$ cat config.mk
export PLATFORM = asap7
export DESIGN_NAME = gain_mult_scheduler
export DESIGN_NICKNAME = d
export VERILOG_FILES = /design/src/rtl/audio_pkg.sv /design/src/rtl/gain_mult_scheduler.sv
export SDC_FILE = /design/constraint.sdc
export NUM_CORES = 1
export LEC_CHECK = 0
export BUFFER_PORTS_ARGS = -buffer_cell BUFx4_ASAP7_75t_R
export CORE_UTILIZATION = 30
export CORNER = BC
export DETAILED_ROUTE_END_ITERATION = 8
export PLACE_DENSITY = 0.57
export RECOVER_POWER = 100
export SLEW_MARGIN = 20
export SYNTH_ARGS = -nofsm -noshare
export SYNTH_HDL_FRONTEND = slang
export SYNTH_SLANG_ARGS = --single-unit
$ cat constraint.sdc
# times in ps, capacitances in fF
create_clock -name clock -period 380 [get_ports clock]
set_input_delay 19 -clock clock [delete_from_list [all_inputs] [get_ports clock]]
set_output_delay 19 -clock clock [all_outputs]
set_load 5 [all_outputs]
$ cat src/rtl/audio_pkg.sv
// Shared constants and FSM encoding for the audio gain/multiplier scheduler.
package audio_pkg;

   localparam int AUDIO_DW    = 18;
   localparam int AUDIO_KW    = 4;
   localparam int AUDIO_SHIFT = 3;

   // One sample walks the states in declaration order and then returns to IDLE.
   typedef enum logic [2:0] {
      IDLE,
      START_S,
      WAIT_S,
      START_D,
      WAIT_D,
      DONE
   } sched_state_t;

endpackage

$ cat src/rtl/gain_mult_scheduler.sv
// Scales (L+R)/2 by Ks and (L-R)/2 by Kd using one shared external
// multiplier, sum channel first, then difference channel, once per sample.
//
// Handshake with the multiplier: mult_start is a one-cycle request issued in a
// START state with mult_A/mult_B already valid; the operands stay stable through
// the following WAIT state, which first sees mult_ready low (busy) and then
// completes on the first cycle mult_ready is high again, sampling mult_R there.
module gain_mult_scheduler
   import audio_pkg::*;
#(
   parameter int DW    = AUDIO_DW,
   parameter int KW    = AUDIO_KW,
   parameter int SHIFT = AUDIO_SHIFT
) (
   input  logic                   clock,
   input  logic                   reset,
   input  logic                   clken_48,
   input  logic signed [DW-1:0]   LEFT,
   input  logic signed [DW-1:0]   RIGHT,
   input  logic [KW-1:0]          Ks,
   input  logic [KW-1:0]          Kd,
   output logic                   mult_start,
   output logic signed [DW-1:0]   mult_A,
   output logic signed [KW:0]     mult_B,
   input  logic                   mult_ready,
   input  logic signed [DW+KW:0]  mult_R,
   output logic signed [DW-1:0]   LI_in_LpR,
   output logic signed [DW-1:0]   LI_in_LmR,
   output logic                   out_valid,
   output logic                   overrun
);

   sched_state_t state, next_state;

   logic signed [DW-1:0] l_q, r_q;
   logic [KW-1:0]        ks_q, kd_q;
   logic                 busy_seen;
   logic signed [DW-1:0] hold_s, hold_d;
   logic signed [DW:0]   sum_full, diff_full;
   logic signed [DW-1:0] sum_half, diff_half;
   logic signed [DW-1:0] prod_scaled;
   logic                 wait_exit;

   // Operands are formed one bit wider so the halving never overflows.
   assign sum_full    = {l_q[DW-1], l_q} + {r_q[DW-1], r_q};
   assign diff_full   = {l_q[DW-1], l_q} - {r_q[DW-1], r_q};
   assign sum_half    = DW'(sum_full >>> 1);
   assign diff_half   = DW'(diff_full >>> 1);
   assign prod_scaled = DW'(mult_R >>> SHIFT);
   assign wait_exit   = busy_seen & mult_ready;

   // State register.
   always_ff @(posedge clock) begin
      if (reset) begin
         state <= IDLE;
      end else begin
         state <= next_state;
      end
   end

   // Next state, multiplier request/operands and the overrun pulse.
   always_comb begin
      next_state = state;
      mult_start = 1'b0;
      mult_A     = '0;
      mult_B     = '0;
      overrun    = 1'b0;
      case (state)
         IDLE: begin
            if (clken_48) next_state = START_S;
         end
         START_S: begin
            mult_start = 1'b1;
            mult_A     = sum_half;
            mult_B     = {1'b0, ks_q};
            next_state = WAIT_S;
         end
         WAIT_S: begin
            mult_A = sum_half;
            mult_B = {1'b0, ks_q};
            if (wait_exit) next_state = START_D;
         end
         START_D: begin
            mult_start = 1'b1;
            mult_A     = diff_half;
            mult_B     = {1'b0, kd_q};
            next_state = WAIT_D;
         end
         WAIT_D: begin
            mult_A = diff_half;
            mult_B = {1'b0, kd_q};
            if (wait_exit) next_state = DONE;
         end
         DONE: begin
            next_state = IDLE;
         end
         default: begin
            next_state = IDLE;
         end
      endcase
      // A strobe outside IDLE is dropped; flag it in the same cycle.
      if (clken_48 && (state != IDLE)) overrun = 1'b1;
      if (reset) begin
         next_state = IDLE;
         mult_start = 1'b0;
         mult_A     = '0;
         mult_B     = '0;
         overrun    = 1'b0;
      end
   end

   // Sample capture, product holding registers and the output update.
   always_ff @(posedge clock) begin
      if (reset) begin
         l_q       <= '0;
         r_q       <= '0;
         ks_q      <= '0;
         kd_q      <= '0;
         busy_seen <= 1'b0;
         hold_s    <= '0;
         hold_d    <= '0;
         LI_in_LpR <= '0;
         LI_in_LmR <= '0;
         out_valid <= 1'b0;
      end else begin
         out_valid <= 1'b0;
         case (state)
            IDLE: begin
               if (clken_48) begin
                  l_q  <= LEFT;
                  r_q  <= RIGHT;
                  ks_q <= Ks;
                  kd_q <= Kd;
               end
            end
            WAIT_S, WAIT_D: begin
               if (!mult_ready) begin
                  busy_seen <= 1'b1;
               end else if (busy_seen) begin
                  busy_seen <= 1'b0;
                  if (state == WAIT_S) hold_s <= prod_scaled;
                  else                 hold_d <= prod_scaled;
               end
            end
            DONE: begin
               LI_in_LpR <= hold_s;
               LI_in_LmR <= hold_d;
               out_valid <= 1'b1;
            end
            default: begin
            end
         endcase
      end
   end

endmodule
Yosys cells after proc, flatten, opt, wreduce, memory -nomap -nowiden --
Index checks and enable logic that the tools add are counted.
Storage, ports and cells: output and inout bits 62, register bits 121, word-level logic and storage cells 48, input port bits 71
Operators by class: add/subtract/negate cells 2, reduce and logical (&&, ||, !) cells 11, mux-type cells 14, equality and inequality tests 8, bitwise gates (word level) 2
Operators with widths (count):
- $pmux 18 s2 | 1
- $add 18x18->19 | 1
- $sub 18x18->19 | 1
- $mux 18 | 1
- $pmux 3 s5 | 1
- $mux 3 | 3
- $pmux 4 s2 | 1
- $reduce_and 4->1 | 2
- $reduce_or 2->1 | 4
- $eq 3x2->1 const B | 2
- $eq 3x3->1 const B | 2
- $mux 1 | 6
- $ne 2x2->1 const B | 3
- $mux 5 | 1
- $eq 3x1->1 const B | 1
- $logic_not 3->1 | 1
- $reduce_and 3->1 | 1
- $reduce_bool 3->1 | 1
- $reduce_and 2->1 | 1
- $and 1x1->1 | 1
- $logic_and 1x1->1 | 1
- $not 1->1 | 1

Depth between registers and ports, before layout --
Gate-level depths: netlist of run 1.
depth after elaboration 4, depth in mapped cells 17, gate-level depth less buffers 13

Least setup slack after synthesis of run 1 --
Ideal clock, no wire load.
path kind reg-to-output, start reg state[0], end out mult_A[13], required time 361.0 ps, buffers on the path 4, stages on the path, launching flop included 18, arrival 364.0 ps, path slack -3.0 ps, cells stage by stage DFFHQNx1 BUFx6f XOR2x1 BUFx6f BUFx12f AO21x1 XNOR2x2 FAx1 OR2x2 OA31x2 MAJx2 MAJx2 AO221x1 BUFx2 AOI22x1 AO21x1 XOR2x2 AND2x2
Between the ends: cells in the longest elaborated chain, start to end 4, elaborated cells on any way between the ends 8, those cells by class eq/ne (4); mux (2); reduce/logical (2)
Ends and longest elaborated chain:
- start: declaration | line gain_mult_scheduler.sv:33 | sched_state_t state, next_state;
- start signal: assignment | line gain_mult_scheduler.sv:57 | state <= next_state;
- $eq 3x2->1, or another cell as far along | line gain_mult_scheduler.sv:68 | case (state)
- $reduce_or 2->1 (no source line)
- $pmux 18 s2 * | line gain_mult_scheduler.sv:68
- $mux 18 * | line gain_mult_scheduler.sv:103 | if (reset) begin
- end: declaration | line gain_mult_scheduler.sv:23 | output logic signed [DW-1:0] mult_A,
Every way passes the cells marked *; elsewhere a longest branch is shown, timed or not.

Final worst setup path of run 1 --
start reg state[1], end out mult_A[13]
Same word-level chain as after synthesis.

==> reports/metrics.csv, run 1 <==
metric,value,unit
crit-path cells,XOR2x1 -> AO21x1 -> XNOR2x2 -> FAx1 -> OR2x2 -> OA31x2 -> MAJx2 -> MAJx2 -> AO221x2 -> AOI22x1 -> AO21x1 -> XOR2x2 -> AND2x4 -> BUFx6f,
Routed M3 length,1.11,mm
Seq pwr share,27.8,%
Hold Fails Final Rpt,0,
Post-Synthesis Net Count,860,
final setup margin,-34.2,ps
slowest cell delay on critical path,43,ps
final setup skew,4.07,ps
first-pass GRT wire length,3.74,mm
row cnt,68,
DIE WIDTH,20.5,um
Mapped Avg Cell Area,0.130,sq um
vias in the first global route,7391,
fraction of layout cells with a size suffix above 1,54.2,%
Hold Crit Class,in2reg,
vias,7929,
Num CTS Buffers,17,
Mapped Cells,788,
die area,418,sq um
Core Area,338,sq um
drt via density,6.77,
max cap viols,1,
Static Leakage,91.2,nW
drt pass-1 iters,4,
"Slew Viols, Final",66,
post-synthesis sequential area ratio,34.5,%
drc violations,0,
Finished Cell Area,132,sq um
Final #Nets,1095,
Root Driver,BUFx4,
Synth cell types,47,
worst slew pin tran,390,ps
crit-path max FO,4,
Worst IR Drop VDD,0.00474,V
Period minus WS final,414,ps
Clock Latency Late Sink,63,ps
Num Clock Sinks,121,
relative slew slack,-21.8,%
WP data required,361,ps
CTS tree,done,
crit path DAT,395,ps
gr ovfl total,0,
fin crit share,109,%
Max Clock Freq,2410,MHz
"Top FF cell, synth",DFFHQNx1,
die height,20.5,um
crit path max-delay cell type,DFFHQNx1,
Async SR Flop Fraction,0,%
htree depth,4,
crit start category,flop,
placed cell area,116,sq um
Int Power,1.37,mW
WL M4,221,um
wire length per cell,2.05,um
switch share,30.1,%
Post-DRT Antenna Nets,0,
global placer's final weighted congestion,0.552,
RSZ-0062 raised after global routing,true,
critical register-to-register path startpoint,state[2],
Port Buffers,126,
crit path capture type,output pin,
yosys warns,1,
Max Buffers Root-to-Sink,2,
critical path class,reg2out,
Area Growth Syn to Fin,29.2,%
status,"finished, violations left",
Clock power frac,33.6,%
M2 Wirelength,996,um
starting density of the core,30.2,%
Power Dens Cells,14900,mW/mm^2
pre-CTS setup slack,14.9,ps
diode count,0,
drt total wl,2.41,mm
initial drt markers,193,
min-delay src,LEFT[2],
sw power,0.591,mW
failing checks,"capacitance limit, slew limit, setup timing",
CP Launch Point,state[1],
Yosys reg bits,121,
Comb pwr share,38.6,%
"Cell Area, Synth",102,sq um
num ports,133,
largest net degree at the start of global routing,66,
dpl hpwl,1.67,mm
clk slew on worst S/H paths,12,ps
final setup fails,11,
gr usage total,7.07,%
==> cell usage in the layout, fill, tap and decap left out, types with 9 or more instances in the layout <==
cell / n
OA211x2: 123
XOR2x2: 11
AO21x1: 52
AOI21x1: 10
OA21x2: 9
NOR2x1: 15
BUFx3: 21
BUFx10: 16
NAND2x1: 112
AND2x2: 37
INVx1: 75
AND3x1: 21
AO32x1: 9
BUFx4: 120
DFFHQNx1: 120
BUFx2: 136
XNOR2x2: 30
==> Yosys cell counts, types with 2 or more instances <==
cell / number / area share, %
OA31x2: 5 / 1.1
DFFHQNx1: 121 / 35
MAJx2: 6 / 0.77
OAI22x1: 5 / 0.71
AO22x1: 3 / 0.39
AO221x1: 8 / 1.1
OR3x1: 8 / 0.69
BUFx6f: 6 / 0.86
NOR2x1: 15 / 1.3
AOI21x1: 10 / 1.1
OR4x1: 5 / 0.50
XNOR2x2: 30 / 4.7
XNOR2x1: 3 / 0.51
AND5x2: 2 / 0.57
AOI211x1: 2 / 0.34
AO21x1: 52 / 4.5
AND2x2: 39 / 3.3
OA21x2: 9 / 0.90
INVx1: 76 / 3.3
AND2x4: 3 / 0.43
AND4x1: 8 / 0.80
XOR2x1: 2 / 0.34
XOR2x2: 11 / 1.7
AND4x2: 3 / 0.34
AND5x1: 2 / 0.23
BUFx2: 55 / 3.9
OR2x2: 5 / 0.43
AND3x1: 21 / 1.8
AO32x1: 9 / 1.0
BUFx3: 4 / 0.34
OAI21x1: 8 / 0.91
AOI221x1: 4 / 0.80
NAND2x1: 112 / 9.6
OA211x2: 123 / 14
==> flip-flops by register name (all words and copies together) (netlist names) <==
name	cells
kd_q	4
busy_seen	1
LI_in_LmR	18
l_q	18
hold_d	18
out_valid	1
ks_q	4
hold_s	18
state	3
r_q	18
LI_in_LpR	18
==> power groups by stage <==
stage	registers, mW	clock network [mW]	logic [mW]
floorplan	0.554	0	0.626
global placement	0.560	0	0.708
detailed placement	0.560	0	0.710
CTS	0.546	0.668	0.756
global route	0.547	0.685	0.790
finish	0.546	0.660	0.759
==> cell families after synthesis <==
group | share of synthesized area (%)
AO/OA/AOI/OAI | 28.1
AND/OR/NAND/NOR | 20.4
buffers and inverters | 8.63
flip-flops | 34.5
XOR/XNOR | 7.29
adder cells (fa/ha/maj) | 0.970
other | 0.0428
==> worst paths after layout <==
path,to,slack (ps),depth (start not counted)
max,mult_A[13],-34,14
min,l_q[2],5,4
max reg2reg,r_q[15],48,4
min reg2reg,LI_in_LpR[1],52,2
==> what timing repair did <==
item	in CTS	in global routing
endpoints found under the setup margin	11	11
hold buffers	129	0
setup buffers	5	1
endpoints found under the hold margin	83	0
resized for setup	16	4
pin swaps	11	6
cloned	0	0
==> final cells by class <==
cell class / count / area [sq um]
fill: 1681 / 206
multi-input combinational: 524 / 58.1
sequential: 121 / 35.3
timing repair buffer: 282 / 24.9
clock buffer: 27 / 5.80
tap: 136 / 3.97
inverter: 76 / 3.34
clock inverter: 5 / 0.437
tie: 1 / 0.0437
==> layer usage <==
metal | track usage [%] | share of wire (%) | vias to the layer above
M7 | 0 | 0 | -
M6 | 0 | 0 | 0
M5 | 2.06 | 3.2 | 0
M4 | 3.06 | 9.2 | 72
M3 | 13.3 | 46 | 378
M2 | 16.3 | 41 | 4269
M1 | - | - | 3210
==> worst max-delay path: cells and delay by family (launching register included) <==
kind | cells | cell delay [ps]
buffers and inverters | 1 | 13
XOR/XNOR | 3 | 70
flip-flops | 1 | 43
AND/OR/NAND/NOR | 2 | 35
AO/OA/AOI/OAI | 5 | 104
adder cells (fa/ha/maj) | 3 | 64
==> through the flow <==
step	hold slack, ps	setup TNS (ps)	power, mW	util, %	instances
finish	4.67	-230	1.97	39.0	1172
global route	1.38	-381	2.02	39.0	1172
CTS	0.587	-234	1.97	39.0	1171
detailed placement	34.9	0	1.27	34.2	1005
global placement	35.0	0	1.27	34.2	1005
floorplan	15.4	0	1.18	-	788
No activity file was read; power rests on OpenSTA's default activity.
==> run 2, diff against run 1 <==
--- a/config.mk
+++ b/config.mk
@@ -5,12 +5,15 @@
 export SDC_FILE = /design/constraint.sdc
 export NUM_CORES = 1
 export LEC_CHECK = 0
+export ABC_AREA = 1
 export BUFFER_PORTS_ARGS = -buffer_cell BUFx4_ASAP7_75t_R
+export CORE_MARGIN = 1.5
 export CORE_UTILIZATION = 30
 export CORNER = BC
 export DETAILED_ROUTE_END_ITERATION = 8
 export PLACE_DENSITY = 0.57
 export RECOVER_POWER = 100
+export REMOVE_ABC_BUFFERS = 1
 export SLEW_MARGIN = 20
 export SYNTH_ARGS = -nofsm -noshare
 export SYNTH_HDL_FRONTEND = slang
==> run 2 against run 1 <==
  * The run ends with setup timing unresolved
  * Power increased by 98%
  * Die area increased by 15%
  * Register-to-register slack better by 74 ps
  * Clock skew increased by 0.74 ps
  * Flip-flop and latch count is the same
  * Non-clock buffer count rose by 51
  * Combinational power rose to 3.4 times the previous value
  * Final cell count up 15%
  * Largest power group unchanged
==> reports/metrics.csv, run 2 <==
metric,value,unit,change
final setup fails,1,,-10
failing checks,setup timing,,
row cnt,69,,+1.5%
status,"finished, violations left",,
fin crit share,100,%,-8.8 points
top post-synthesis cells by area,"DFFHQNx1 (33%), NAND2x1 (16%), OA211x2 (13%)",,
die area,481,sq um,+15%
Core Area,352,sq um,+4.1%
Period minus WS final,381,ps,-33.3 ps
vias,8172,,+3.1%
Hold Crit Class,in2reg,,
htree depth,4,,unchanged
worst slew pin tran,184,ps,-206 ps
most frequent cell after synthesis,NAND2x1,,
pre-CTS setup slack,18.6,ps,+3.72 ps
Routed M3 length,1.16,mm,+4.2%
starting density of the core,30.5,%,+0.31 points
area share of the largest cell type after synthesis,32.8,%,-1.7 points
Async SR Flop Fraction,0,%,unchanged
M2 Wirelength,925,um,-7.1%
Root Driver,BUFx4,,
"Slew Viols, Final",0,,-100%
Clock Latency Late Sink,63,ps,about the same
"Cell Area, Synth",107,sq um,+5.2%
relative slew slack,42.6,%,+64 points
critical path class,reg2out,,
CP Launch Point,state[0],,
Mapped Cells,898,,+14%
Hold WS,5.03,ps,+0.356 ps
Int Power,2.16,mW,+57%
CTS tree,done,,
DIE WIDTH,21.9,um,+7.2%
wire length per cell,1.73,um,-16%
first-pass GRT wire length,3.82,mm,+2.1%
Area Growth Syn to Fin,34.8,%,
diode count,0,,unchanged
drt pass-1 iters,3,,-1
crit start category,flop,,
drc violations,0,,unchanged
fraction of layout cells with a size suffix above 1,48.4,%,-5.8 points
max cap viols,0,,-1
Clock power frac,15.3,%,-18 points
post-synthesis sequential area ratio,32.8,%,-1.7 points
Multi-input gate area,62.8,sq um,+7.9%
Worst IR Drop VDD,0.00543,V,+15%
"Top FF cell, synth",DFFHQNx1,,
Synth area leader,DFFHQNx1,,
critical register-to-register path startpoint,state[0],,
crit-path max FO,7,,+3
Yosys reg bits,121,,unchanged
Mapped Avg Cell Area,0.120,sq um,-7.7%
WL M4,136,um,-38%
Post-DRT Antenna Nets,0,,unchanged
WP data required,361,ps,about the same
largest net degree at the start of global routing,78,,+18%
flop-to-flop setup slack,122,ps,+74 ps
clk slew on worst S/H paths,12,ps,about the same
Reg2Reg Depth,9,,+5
Synth top cells by count,"NAND2x1 (191), INVx1 (145), DFFHQNx1 (121)",,
vias in the first global route,8062,,+9.1%
num ports,133,,unchanged
Max Buffers Root-to-Sink,2,,unchanged
crit path capture type,output pin,,
Synth cell types,31,,-34%
gr usage total,6.06,%,-1.0 points
Reg area,35.4,sq um,+0.29%
"leading cell types in the layout, fill and taps excluded","NAND2x1 (180), INVx1 (139), BUFx2 (131), OA211x2 (119), BUFx4 (116)",,
RSZ-0062 raised after global routing,true,,
CP Capture Point,mult_A[15],,
yosys warns,1,,unchanged
Seq pwr share,18.1,%,-9.7 points
Num CTS Buffers,17,,unchanged
Final #Nets,1271,,+16%
drt total wl,2.34,mm,-2.9%
"most common cell after layout, fill and taps aside",NAND2x1,,
Crit Reg-Reg Endpoint,r_q[14],,
switch share,44.5,%,+14 points
Max Clock Freq,2630,MHz,+8.7%
Num Clock Sinks,121,,unchanged
fillers,1755,,+4.4%
final setup skew,4.81,ps,+0.740 ps
final setup margin,-0.935,ps,+33.3 ps
Static Leakage,98.7,nW,+8.3%
die height,21.9,um,+7.2%
drt via density,6.06,,-10%
dpl hpwl,1.66,mm,-0.56%
crit path DAT,362,ps,-33 ps
initial drt markers,124,,-36%
Comb pwr share,66.6,%,+28 points
Hold Fails Final Rpt,0,,unchanged
global placer's final weighted congestion,0.544,,-1.4%
gr ovfl total,0,,unchanged
sw power,1.74,mW,+190%
Port Buffers,126,,unchanged
Power Dens Cells,26900,mW/mm^2,+81%
run 2: cell families after synthesis:
family / Yosys count / share of synthesized area (%)
other cells: 1 / 0.0407
simple gates: 323 / 29.2
flops: 121 / 32.8
compound gates: 230 / 24.7
xor+xnor: 19 / 2.84
buf+inv: 202 / 10.0
fa+ha+maj: 2 / 0.312
run 2: timing repair:
item,CTS,global route
hold buffers,131,0
hold endpoints to repair,84,0
setup buffers,43,18
pin swaps,52,40
resized for setup,45,18
endpoints found under the setup margin,12,11
cloned,2,0
run 2: how the worst min path moves through the flow:
stage	from	endpoint	slack [ps]	cells past startpoint
after floorplan	reset	out_valid	15	1
after global placement	reset	state[1]	36	2
after detailed placement	reset	state[1]	36	2
after CTS	Ks[2]	ks_q[2]	3	4
after global routing	mult_R[19]	hold_d[16]	2	4
final	mult_R[4]	hold_d[1]	5	4
run 2: per-layer routing:
metal  vias up  GRT usage, %
M1        3493             -
M2        4310          12.8
M3         275          12.3
M4          92          2.12
M5           2          2.28
M6           0             0
M7           -             0
run 2: critical path: stages (launching register included):
cell      delay, ps
DFFHQNx1         38
BUFx3            17
NAND2x2          11
NOR2x2           11
NOR2x2           18
BUFx12f          18
OAI21x1          16
BUFx3            20
NOR2x2           10
OAI21x1           8
NAND2x1          17
NAND2x1          15
BUFx3            18
NOR2x2            9
AOI21x1           9
NAND2x1          13
AND2x2           18
NOR2x2            9
BUFx6f           14
run 2: final cells by class:
| type | instances | share of cell area, % |
|---|---|---|
| multi-input combinational | 574 | 43.3 |
| clock buffer | 27 | 3.67 |
| sequential | 121 | 24.4 |
| tie | 1 | 0.0302 |
| timing repair buffer | 333 | 20.9 |
| tap | 138 | 2.78 |
| inverter | 151 | 4.71 |
| clock inverter | 3 | 0.151 |
run 2: through the flow:
stage	TNS, ps	cell area (sq um)	util [%]	power (mW)	instances
detailed placement	0	122	34.6	2.88	1124
floorplan	0	103	-	2.65	847
finish	-0.935	145	41.2	3.90	1348
global placement	0	122	34.6	2.87	1124
CTS	-9.99	143	40.5	3.82	1330
global route	-121	145	41.2	4.06	1348
run 2: power groups by stage:
stage | combinational [mW] | sequential, mW | clock (mW)
after floorplan | 1.93 | 0.719 | 0
after global placement | 2.14 | 0.722 | 0
after detailed placement | 2.16 | 0.722 | 0
after CTS | 2.51 | 0.706 | 0.604
after global routing | 2.72 | 0.713 | 0.621
final | 2.59 | 0.707 | 0.596
